<file path="config.mk">
export PLATFORM = asap7
export DESIGN_NAME = mult4_seq
export DESIGN_NICKNAME = d
export VERILOG_FILES = /design/src/rtl/mult4_pkg.sv /design/src/rtl/add4.sv /design/src/rtl/mult4_seq.sv
export SDC_FILE = /design/constraint.sdc
export NUM_CORES = 1
export LEC_CHECK = 0
export BUFFER_PORTS_ARGS = -buffer_cell BUFx2_ASAP7_75t_R
export CORE_ASPECT_RATIO = 1.1
export CORE_MARGIN = 1
export CORE_UTILIZATION = 40
export CORNER = BC
export DETAILED_ROUTE_END_ITERATION = 10
export GPL_TIMING_DRIVEN = 0
export PLACE_DENSITY = 0.63
export SLEW_MARGIN = 30
export SYNTH_ARGS = -nofsm -noshare
export SYNTH_HDL_FRONTEND = slang
export SYNTH_SLANG_ARGS = --single-unit
</file>
<file path="constraint.sdc">
# times in ps, capacitances in fF
create_clock -name clk -period 260 [get_ports clk]
set_input_delay 13 -clock clk [delete_from_list [all_inputs] [get_ports clk]]
set_output_delay 13 -clock clk [all_outputs]
set_load 0.5 [all_outputs]
</file>
<file path="src/rtl/mult4_pkg.sv">
// Shared definitions for the shift-and-add multiplier: FSM encoding, default width
// and counter-width helper.
package mult4_pkg;

    typedef enum logic [1:0] {
        StIdle = 2'd0,
        StCalc = 2'd1,
        StDone = 2'd2
    } mult_state_e;

    localparam int unsigned DefaultN = 4;

    function automatic int unsigned cnt_width(input int unsigned n);
        return (n > 1) ? $clog2(n) : 1;
    endfunction

    localparam int unsigned DefaultCntW = cnt_width(DefaultN);

endpackage

</file>
<file path="src/rtl/add4.sv">
// 4-bit ripple-carry adder; c3 is the carry out of the most significant bit.
module add4 (
    input  logic [3:0] a,
    input  logic [3:0] b,
    input  logic       ci,
    output logic [3:0] s,
    output logic       c3
);

    logic [4:0] c;

    always_comb begin
        c    = '0;
        s    = '0;
        c[0] = ci;
        for (int i = 0; i < 4; i++) begin
            s[i]   = a[i] ^ b[i] ^ c[i];
            c[i+1] = (a[i] & b[i]) | (a[i] & c[i]) | (b[i] & c[i]);
        end
        c3 = c[4];
    end

endmodule

</file>
<file path="src/rtl/mult4_seq.sv">
// Sequential shift-and-add unsigned multiplier, N x N -> 2N, valid/ready on both sides.
// Optional macro MULT4_ZERO_SKIP_EN: zero operands bypass the iterations and finish at once.
module mult4_seq
    import mult4_pkg::*;
#(
    parameter int unsigned N = DefaultN
) (
    input  logic           clk,
    input  logic           rst_n,
    input  logic           in_valid,
    output logic           in_ready,
    input  logic [N-1:0]   a_in,
    input  logic [N-1:0]   b_in,
    output logic           out_valid,
    input  logic           out_ready,
    output logic [2*N-1:0] product
);

    localparam int unsigned CntW = cnt_width(N);

    mult_state_e     state_q, state_d;
    logic [N-1:0]    acc_q, acc_d;
    logic [N-1:0]    q_q, q_d;
    logic [N-1:0]    m_q, m_d;
    logic [CntW-1:0] cnt_q, cnt_d;

    logic [N-1:0]    addend;
    logic [N-1:0]    sum;
    logic            carry;

    assign addend = q_q[0] ? m_q : '0;

    generate
        if (N == 4) begin : g_add4
            add4 u_add4 (
                .a  (acc_q),
                .b  (addend),
                .ci (1'b0),
                .s  (sum),
                .c3 (carry)
            );
        end else begin : g_add_beh
            assign {carry, sum} = {1'b0, acc_q} + {1'b0, addend};
        end
    endgenerate

    always_ff @(posedge clk) begin
        if (!rst_n) begin
            state_q <= StIdle;
            acc_q   <= '0;
            q_q     <= '0;
            m_q     <= '0;
            cnt_q   <= '0;
        end else begin
            state_q <= state_d;
            acc_q   <= acc_d;
            q_q     <= q_d;
            m_q     <= m_d;
            cnt_q   <= cnt_d;
        end
    end

    always_comb begin
        state_d   = state_q;
        acc_d     = acc_q;
        q_d       = q_q;
        m_d       = m_q;
        cnt_d     = cnt_q;
        in_ready  = 1'b0;
        out_valid = 1'b0;
        product   = '0;
        unique case (state_q)
            StIdle: begin
                in_ready = 1'b1;
                if (in_valid) begin
                    m_d     = a_in;
                    q_d     = b_in;
                    acc_d   = '0;
                    cnt_d   = '0;
                    state_d = StCalc;
`ifdef MULT4_ZERO_SKIP_EN
                    if (a_in == '0 || b_in == '0) begin
                        q_d     = '0;
                        state_d = StDone;
                    end
`endif
                end
            end
            StCalc: begin
                // Keep the adder carry: shift {carry,sum,Q} right by one into {acc,Q}.
                acc_d = {carry, sum[N-1:1]};
                q_d   = {sum[0], q_q[N-1:1]};
                cnt_d = cnt_q + CntW'(1);
                if (cnt_q == CntW'(N - 1)) begin
                    state_d = StDone;
                end
            end
            StDone: begin
                out_valid = 1'b1;
                product   = {acc_q, q_q};
                if (out_ready) begin
                    state_d = StIdle;
                end
            end
            default: state_d = StIdle;
        endcase
    end

endmodule
</file>
==> results of run 1 <==
[power by group]
group          switching (mW)  internal, mW  total [mW]
Clock                  0.0310        0.0249      0.0559
Sequential            0.00454        0.0988       0.103
Combinational          0.0191        0.0203      0.0394
[tightest hold or removal path, stage by stage]
cell and delay, ps:
BUFx2 10, BUFx2 13, INVx1 8, AOI21x1 7
[sequential cells by signal, summed over array words and instances (netlist names)]
signal and cells:
q_q 4, state_q 2, acc_q 4, cnt_q 2, m_q 4
[logic make-up after synthesis]
logic type	share of synthesized area, %
AOI/OAI and AO/OA	19.4
xor gates and xnor gates	3.74
adders and majority gates	2.53
buffers and inverters	8.26
DFF	35.2
and+or+nand+nor	30.8
[metrics by stage]
stage,std cells,setup slack [ps]
CTS,181,26.5
global route,181,19.9
floorplan,106,34.1
finish,181,27.0
global placement,171,27.1
detailed placement,171,25.6
[path summary, 6_finish.rpt]
path,startpoint,endpoint,slack [ps],depth (start not counted)
worst max register to register,q_q[0],acc_q[2],27,9
worst max-delay path,q_q[0],acc_q[2],27,9
worst min-delay path,rst_n,cnt_q[1],5,4
worst min register to register,cnt_q[1],cnt_q[1],55,3
[cell type report]
cell class	count	share of cell area, %
Buffer	6	3.55
Sequential cell	16	27.7
Multi-Input combinational cell	73	44.5
Inverter	11	2.95
Clock buffer	4	1.99
Timing Repair Buffer	27	11.7
Tap cell	44	7.63
[Yosys cell counts, types with 2 or more instances]
| cell | number | area share (%) |
|---|---|---|
| BUFx2 | 3 | 1.7 |
| DFFHQNx1 | 16 | 35 |
| OR3x1 | 2 | 1.3 |
| OR3x2 | 2 | 1.5 |
| OAI22x1 | 2 | 2.2 |
| OA21x2 | 2 | 1.5 |
| AND2x2 | 5 | 3.3 |
| AND3x1 | 12 | 7.9 |
| NOR2x1 | 4 | 2.6 |
| BUFx4f | 2 | 1.8 |
| XNOR2x2 | 2 | 2.4 |
| INVx1 | 10 | 3.3 |
| OAI21x1 | 2 | 1.8 |
| OR2x2 | 2 | 1.3 |
| AO21x1 | 5 | 3.3 |
| NAND2x1 | 13 | 8.6 |
| AO32x1 | 2 | 1.8 |
| OA211x2 | 9 | 7.9 |
[per-layer routing]
metal | routed length, um | vias up | global-route usage [%]
M7 | 0 | - | 0
M5 | 12 | 0 | 2.67
M3 | 121 | 62 | 11.0
M4 | 23 | 14 | 1.82
M1 | - | 422 | -
M6 | 0 | 0 | 0
M2 | 106 | 567 | 13.1
[what timing repair did]
item | 4_1_cts | 5_1_grt
hold buffers | 6 | 0
setup buffers | 0 | 0
endpoints found under the setup margin | 0 | 0
endpoints found under the hold margin | 6 | 0
==> impl_metrics.yaml, run 1 <==
status:
  outcome: "complete, no violations"
grt:
  first_pass_grt_wire_length_um: 454
  grt_start_max_net_pins: 11
  vias_in_the_first_global_route: 1066
  groute.usage.overall_pct: 5.83
  grt_overflow: 0
timing:
  worst_clock_skew_ps: 2.11
  max_slew_margin_pct: 82.1
  hold_viol: 0
  final_critical_path_time_including_i_o_delays_and_setup_ps: 233
  timing_worst_slew_pin_value_ps: 57.2
  whs_ps: 4.75
  max_freq_ghz: 4.29
  finalMaxSlewViolations: 0
  fin_crit_sh_pct: 89.6
  timing.final.setup_violations: 0
  grt_setup_unrepaired: "no"
  timing.setup.tns_ps: 0
die:
  die_x_um: 7.49
  site_row_count: 22
  io-pin-count: 22
  fp.dieH_um: 8.03
  placeableCoreArea_um2: 32.4
  initial_core_util_pct: 40.9
  floorplan.die_area_um2: 60.1
pwr:
  power.density_cell_area_mw_per_mm2: 11800
  vdd_drop_max_uv: 5130
  leakagePower_nw: 10.6
  report.power.total_mw: 0.199
critical_path:
  cp_endpoint_kind: "flip-flop"
  timing.critical_path.arrival_ps: 259
  cells_along_the_critical_path: "BUFx6f -> OR3x2 -> AO21x1 -> OA21x2 -> FAx1 -> XNOR2x2 -> XNOR2x2 -> OAI22x1 -> AND2x2"
  worst_path_largest_cell_delay_ps: 40
  crit_family: "XOR/XNOR gates"
  cp_max_fo: 7
  crit_slowest_cell: "DFFHQNx1"
  timing.critical_path.mode_cell: "XNOR2x2"
  start_kind: "flip-flop"
  cp.required_ps: 286
  path_buf_inv: 1
  critPathKind: "reg2reg"
finish:
  antenna-diode-count: 0
  layout.nets: 151
  final-seq-area_um2: 4.67
  footprint_of_the_multi_input_gates_um2: 7.48
  layout_commonest_cell: "BUFx2"
  final_design_area_no_fill_um2: 16.8
  final_core_utilization_pct: 51.9
  fraction_of_final_layout_cells_with_drive_strength_greater_than_1_pct: 46.0
  mostFrequentLayoutCells: "BUFx2 (33), DFFHQNx1 (16), NAND2x1 (13), AND3x1 (12), INVx1 (10)"
  synthToLayoutAreaGrowth_pct: 27.1
  fillers: 184
clock_tree:
  clk_pin_slew_worst_paths_ps: 22
  cts_sinks: 16
  clockRootBuffer: "BUFx2"
  cts_tree: "done"
  cts.path.max_buffers: 2
  cts-htree-levels: 1
  worstSkewPairLatency_ps: 33
  cts-buffers-inserted: 3
  cts_resized: 0
routing:
  wl_per_cell_um: 1.46
  post_route_ant_nets: 0
  wirelength_um: 264
  dr_pass1_iterations: 2
  post_drt_via_cell_ratio: 5.88
  number_of_vias_in_the_routed_layout: 1065
  detail_route.drc_violations: 0
  drt_iter0_drc: 34
synthesis:
  top_flip_flop_cell_by_instance_count_after_synthesis: "DFFHQNx1"
  synth-async-reset-ratio_pct: 0
  syn_area_per_cell_um2: 0.125
  synth_fp_nets: 119
  netlist_instances: 106
  fraction_of_the_yosys_area_taken_by_sequential_cells_pct: 35.2
  post_synth_num_cell_types: 29
  netlist_area_um2: 13.2
  yosysWarningCount: 1
  synth-seq-cells: 16
placement:
  port_buffer_count: 21
  post_dp_cell_area_um2: 16.1
  finalWeightedCongestion: 0.481
  place.detailed.hpwl_um: 196
job:
  drv.max_cap_violation_count: 0
hold_path:
  hold_class: "in2reg"
No activity file was read; power rests on OpenSTA's default activity.
==> run 2, diff against run 1 <==
==> constraint.sdc (replaced) <==
# times in ps, capacitances in fF
create_clock -name clk -period 260 [get_ports clk]
set_input_delay 26 -clock clk [delete_from_list [all_inputs] [get_ports clk]]
set_output_delay 26 -clock clk [all_outputs]
set_load 0.5 [all_outputs]
==> run 2 against run 1 <==
Net effect: sequential power hardly changed; clock power hardly changed; clock-buffer cell count stayed put; hold slack better by 1.5 ps; global-route usage is 0.071 points lower; critical path depth stayed put; via count is 2.8% lower; setup slack worse by 0.60 ps; sequential share of layout area is 0.74 points higher; critical endpoint unchanged.
==> impl_metrics.yaml, run 2 (synthesized netlist as in run 1, its figures left out) <==
finish:
  antenna-diode-count: 0
  mostFrequentLayoutCells: "BUFx2 (27), DFFHQNx1 (16), NAND2x1 (13), AND3x1 (12), INVx1 (10)"
  fraction_of_final_layout_cells_with_drive_strength_greater_than_1_pct: 43.5
  layout.nets: 145
  layout_top_registers: "acc_q (4), m_q (4), q_q (4)"
  final_design_area_no_fill_um2: 16.4
  layout_commonest_cell: "BUFx2"
  synthToLayoutAreaGrowth_pct: 23.8
critical_path:
  timing.critical_path.arrival_ps: 259
  cp_endpoint_kind: "flip-flop"
  cp_max_fo: 7
  critPathKind: "reg2reg"
  cp.required_ps: 286
  start_kind: "flip-flop"
die:
  io-pin-count: 22
  placeableCoreArea_um2: 32.4
  die_x_um: 7.49
  floorplan.die_area_um2: 60.1
  site_row_count: 22
  fp.dieH_um: 8.03
  initial_core_util_pct: 40.9
clock_tree:
  clk_pin_slew_worst_paths_ps: 21
  cts_resized: 0
  cts.path.max_buffers: 2
  worstSkewPairLatency_ps: 33
  cts_hold_repair.buffers: 0
  cts-htree-levels: 1
  cts_tree: "done"
  cts_sinks: 16
  post_cts.repair.setup_buffers: 0
  cts-buffers-inserted: 3
  clockRootBuffer: "BUFx2"
pwr:
  comb_power_share_pct: 19.1
  vdd_drop_max_uv: 5110
  power.density_cell_area_mw_per_mm2: 12000
  leakagePower_nw: 10.3
  power.share.switching_pct: 27.4
  p_int_mw: 0.143
  report.power.total_mw: 0.196
  power.net_switching_mw: 0.0539
  clkPwrFrac_pct: 28.3
  share_seq_of_total_power_pct: 52.6
routing:
  m3_wirelength_um: 120
  wirelength_um: 263
  dr_pass1_iterations: 2
  route.layer.m2.wl_um: 108
  wl_per_cell_um: 1.50
  post_route_ant_nets: 0
  detail_route.drc_violations: 0
  routed-wl-m4_um: 21
  number_of_vias_in_the_routed_layout: 1035
  post_drt_via_cell_ratio: 5.91
  drt_iter0_drc: 28
timing:
  hold_viol: 0
  timing.setup.tns_ps: 0
  grt_setup_unrepaired: "no"
  final_critical_path_time_including_i_o_delays_and_setup_ps: 234
  timing_worst_slew_pin_value_ps: 56.7
  max_slew_margin_pct: 82.3
  worst_clock_skew_ps: 2.01
  finalMaxSlewViolations: 0
  fin_crit_sh_pct: 89.8
  max_freq_ghz: 4.28
  timing.final.setup_violations: 0
placement:
  post_dp_cell_area_um2: 16.1
  place.detailed.hpwl_um: 196
  port_buffer_count: 21
  finalWeightedCongestion: 0.481
grt:
  first_pass_grt_wire_length_um: 447
  grt_start_max_net_pins: 11
  grt_overflow: 0
  vias_in_the_first_global_route: 1026
  groute.usage.overall_pct: 5.76
status:
  outcome: "complete, no violations"
hold_path:
  hold_class: "in2reg"
job:
  drv.max_cap_violation_count: 0
==> run 2: power groups by stage <==
stage                     clock, mW  sequential (mW)  combinational (mW)
final                        0.0556            0.103              0.0375
after global routing         0.0596            0.104              0.0394
after CTS                    0.0572            0.103              0.0377
after detailed placement          0            0.107              0.0375
after global placement            0            0.107              0.0373
after floorplan                   0            0.107              0.0299
==> run 2: worst paths after layout <==
path | startpoint | to | slack, ps | cells after the start
setup reg to reg | q_q[0] | acc_q[2] | 26 | 9
setup / recovery | q_q[0] | acc_q[2] | 26 | 9
hold reg to reg | cnt_q[1] | cnt_q[1] | 55 | 3
hold / removal | rst_n | cnt_q[1] | 6 | 3
==> run 2: cell type report <==
type	count	area, um2
Fill cell	184	16.0
Multi-Input combinational cell	73	7.48
Sequential cell	16	4.67
Timing Repair Buffer	21	1.53
Tap cell	44	1.28
Buffer	6	0.598
Inverter	11	0.496
Clock buffer	4	0.335
==> run 2: critical path, cell delays in order, from the launching register on <==
cell      delay [ps]
DFFHQNx1          40
BUFx6f            17
OR3x2             30
AO21x1            18
OA21x2            14
FAx1              24
XNOR2x2           28
XNOR2x2           25
OAI22x1           10
AND2x2            17
==> run 2: per-stage QoR <==
| step | hold WS [ps] | std cells | worst slack (ps) | utilization, % |
|---|---|---|---|---|
| after CTS | 6.45 | 175 | 26.5 | 50.6 |
| after global placement | 43.2 | 171 | 27.1 | 49.6 |
| after detailed placement | 44.1 | 171 | 25.6 | 49.6 |
| after floorplan | 27.6 | 106 | 34.1 | - |
| after global routing | 5.87 | 175 | 19.9 | 50.6 |
| final | 6.23 | 175 | 26.4 | 50.6 |
==> run 2: layer usage <==
metal / vias to the layer above / track usage, % / part of all wire, %
M1: 410 / - / -
M3: 58 / 10.8 / 46
M7: - / 0 / 0
M4: 14 / 1.68 / 8.0
M6: 0 / 0 / 0
M5: 0 / 2.67 / 4.6
M2: 553 / 13.1 / 41
==> run 3, diff against run 2 <==
--- a/config.mk
+++ b/config.mk
@@ -16,4 +16,6 @@
 export SLEW_MARGIN = 30
 export SYNTH_ARGS = -nofsm -noshare
 export SYNTH_HDL_FRONTEND = slang
+export SYNTH_HIERARCHICAL = 1
+export SYNTH_MINIMUM_KEEP_SIZE = 0
 export SYNTH_SLANG_ARGS = --single-unit
==> run 3 against run 2 <==
Net effect: synthesized cell count rose by 0.94%; flip-flop and latch count did not move; combinational power rose by 13%; via count fell by 10%; non-clock buffer count did not move; largest cell class unchanged; total power rose by 2.2%.
==> impl_metrics.yaml, run 3 <==
routing:
  drt_iter0_drc: 27
  dr_pass1_iterations: 3
  wl_per_cell_um: 1.29
  post_drt_via_cell_ratio: 5.30
  detail_route.drc_violations: 0
  number_of_vias_in_the_routed_layout: 932
  post_route_ant_nets: 0
  wirelength_um: 227
job:
  drv.max_cap_violation_count: 0
clock_tree:
  cts_hold_repair.buffers: 0
  cts.path.max_buffers: 2
  cts_sinks: 16
  cts_tree: "done"
  clockRootBuffer: "BUFx2"
  post_cts.repair.setup_buffers: 0
  clk_pin_slew_worst_paths_ps: 21
  cts-htree-levels: 1
  cts_resized: 0
  cts-buffers-inserted: 3
  worstSkewPairLatency_ps: 32
synthesis:
  synth_fp_nets: 123
  syn_area_per_cell_um2: 0.124
  yosysWarningCount: 33
  netlist_instances: 107
  main_area_contributors_after_synthesis: "DFFHQNx1 (35%), OA211x2 (8.8%), AND2x2 (6.6%), NAND2x1 (6.6%), FAx1 (6.1%)"
  post_synth_num_cell_types: 22
  fraction_of_the_yosys_area_taken_by_sequential_cells_pct: 35.1
  synth_area_leader_cell: "DFFHQNx1"
  yosys.cell_count.top_type: "DFFHQNx1"
  netlist_area_um2: 13.3
  synth.top_cells.by_count: "DFFHQNx1 (16), INVx1 (11), AND2x2 (10), NAND2x1 (10), OA211x2 (10)"
  synth_top_area_share_pct: 35.1
  synth-async-reset-ratio_pct: 0
  synth-seq-cells: 16
  top_flip_flop_cell_by_instance_count_after_synthesis: "DFFHQNx1"
finish:
  fraction_of_final_layout_cells_with_drive_strength_greater_than_1_pct: 48.5
  layout_commonest_cell: "BUFx2"
  synthToLayoutAreaGrowth_pct: 23.7
  layout.nets: 149
  antenna-diode-count: 0
  fillers: 196
  layout_top_registers: "acc_q (4), m_q (4), q_q (4)"
  mostFrequentLayoutCells: "BUFx2 (26), DFFHQNx1 (16), INVx1 (11)"
grt:
  grt_start_max_net_pins: 11
  vias_in_the_first_global_route: 972
  first_pass_grt_wire_length_um: 400
  groute.usage.overall_pct: 5.02
  grt_overflow: 0
critical_path:
  cp.required_ps: 285
  crit_slowest_cell: "DFFHQNx1"
  cells_along_the_critical_path: "BUFx2 -> NOR2x1 -> FAx1 -> INVx3 -> FAx1 -> FAx1 -> INVx3 -> FAx1 -> AO32x1 -> AND2x2"
  worst_r2r_startpoint: "q_q[0]"
  timing.critical_path.arrival_ps: 262
  crit_family: "adder cells"
  critPathKind: "reg2reg"
  cp_endpoint_kind: "flip-flop"
  timing.critical_path.mode_cell: "FAx1"
  start_kind: "flip-flop"
  reg2reg_path_depth: 10
  worst_path_largest_cell_delay_ps: 38
  path_buf_inv: 3
  timing.rr.end: "acc_q[2]"
  cp_max_fo: 6
  r2r_setup_slack_ps: 23
placement:
  finalWeightedCongestion: 0.458
  port_buffer_count: 21
  place.detailed.hpwl_um: 187
timing:
  final_critical_path_time_including_i_o_delays_and_setup_ps: 237
  fin_crit_sh_pct: 91.0
  finalMaxSlewViolations: 0
  max_freq_ghz: 4.23
  timing.final.setup_violations: 0
  worst_clock_skew_ps: 2.32
  grt_setup_unrepaired: "no"
  hold_viol: 0
  timing_worst_slew_pin_value_ps: 48.7
  max_slew_margin_pct: 84.8
  whs_ps: 9.35
  timing.setup.tns_ps: 0
die:
  fp.dieH_um: 8.04
  floorplan.die_area_um2: 60.3
  initial_core_util_pct: 41.0
  site_row_count: 22
  io-pin-count: 22
  placeableCoreArea_um2: 32.4
  die_x_um: 7.49
pwr:
  clkPwrFrac_pct: 27.7
  power.density_cell_area_mw_per_mm2: 12200
  vdd_drop_max_uv: 5900
  comb_power_share_pct: 21.0
  leakagePower_nw: 10.6
  report.power.total_mw: 0.201
  power.share.switching_pct: 27.5
  p_int_mw: 0.146
  share_seq_of_total_power_pct: 51.3
  power.net_switching_mw: 0.0552
status:
  outcome: "complete, no violations"
hold_path:
  worstHoldPathCells: 3
  hold_class: "in2reg"
  min_to: "state_q[1]"
  hp-start: "out_ready"
## run 3: worst max path at each step
| stage | startpoint | end | depth (start not counted) |
|---|---|---|---|
| 2_1_floorplan | q_q[0] | acc_q[2] | 10 |
| 5_1_grt | q_q[0] | acc_q[2] | 10 |
| 3_3_place_gp | q_q[0] | acc_q[2] | 10 |
| 6_report | q_q[0] | acc_q[2] | 10 |
| 3_5_place_dp | q_q[0] | acc_q[2] | 10 |
| 4_1_cts | q_q[0] | acc_q[2] | 10 |
## run 3: area by class of cell
cell class / instances / area, um2 / share of cell area (%)
repair buffers: 21 / 1.53 / 9.32
inverters: 20 / 1.17 / 7.10
clock buffers: 4 / 0.335 / 2.04
flip-flops and latches: 16 / 4.67 / 28.4
tie cells: 1 / 0.0437 / 0.266
plain buffers: 6 / 0.758 / 4.61
multi-input cells: 64 / 6.65 / 40.5
well taps: 44 / 1.28 / 7.81
## run 3: stage by stage
step | area [um2] | instances | utilization (%) | worst slack, ps
finish | 16.4 | 176 | 50.7 | 23.5
floorplan | 13.3 | 107 | - | 32.4
global route | 16.4 | 176 | 50.7 | 14.8
detailed placement | 16.1 | 172 | 49.7 | 20.1
CTS | 16.4 | 176 | 50.7 | 22.1
global placement | 16.1 | 172 | 49.7 | 27.3
## run 3: cells by family (layout without fill, tap and decap cells)
family / count (synthesis) / count (layout) / share of synthesized area, %
simple gates: 37 / 37 / 24.9
fa+ha+maj: 4 / 4 / 6.15
other cells: 1 / 1 / 0.329
buf+inv: 26 / 51 / 14.5
flops: 16 / 16 / 35.1
compound gates: 23 / 23 / 19.0
## run 3: power groups by stage
stage          Combinational [mW]  Sequential (mW)  Clock, mW
4_1_cts                    0.0426            0.103     0.0570
5_1_grt                    0.0444            0.103     0.0588
3_5_place_dp               0.0424            0.107          0
2_1_floorplan              0.0346            0.106          0
3_3_place_gp               0.0420            0.107          0
6_report                   0.0422            0.103     0.0556
## run 3: worst register-to-register path, delay by kind of cell, from the launching register on
| family | cells | stage delay [ps] |
|---|---|---|
| buffers and inverters | 3 | 41 |
| AND/OR/NAND/NOR | 2 | 30 |
| AO/OA/AOI/OAI | 1 | 20 |
| adder cells (fa/ha/maj) | 4 | 101 |
| flip-flops | 1 | 38 |
## run 3: routing by layer
layer / vias to the layer above / global-route usage [%] / share of wire (%) / wire length [um]
M1: 385 / - / - / -
M2: 496 / 11.0 / 39 / 89
M3: 40 / 9.40 / 48 / 110
M4: 11 / 1.68 / 7.5 / 17
M5: 0 / 2.60 / 4.4 / 10
M6: 0 / 0 / 0 / 0
M7: - / 0 / 0 / 0
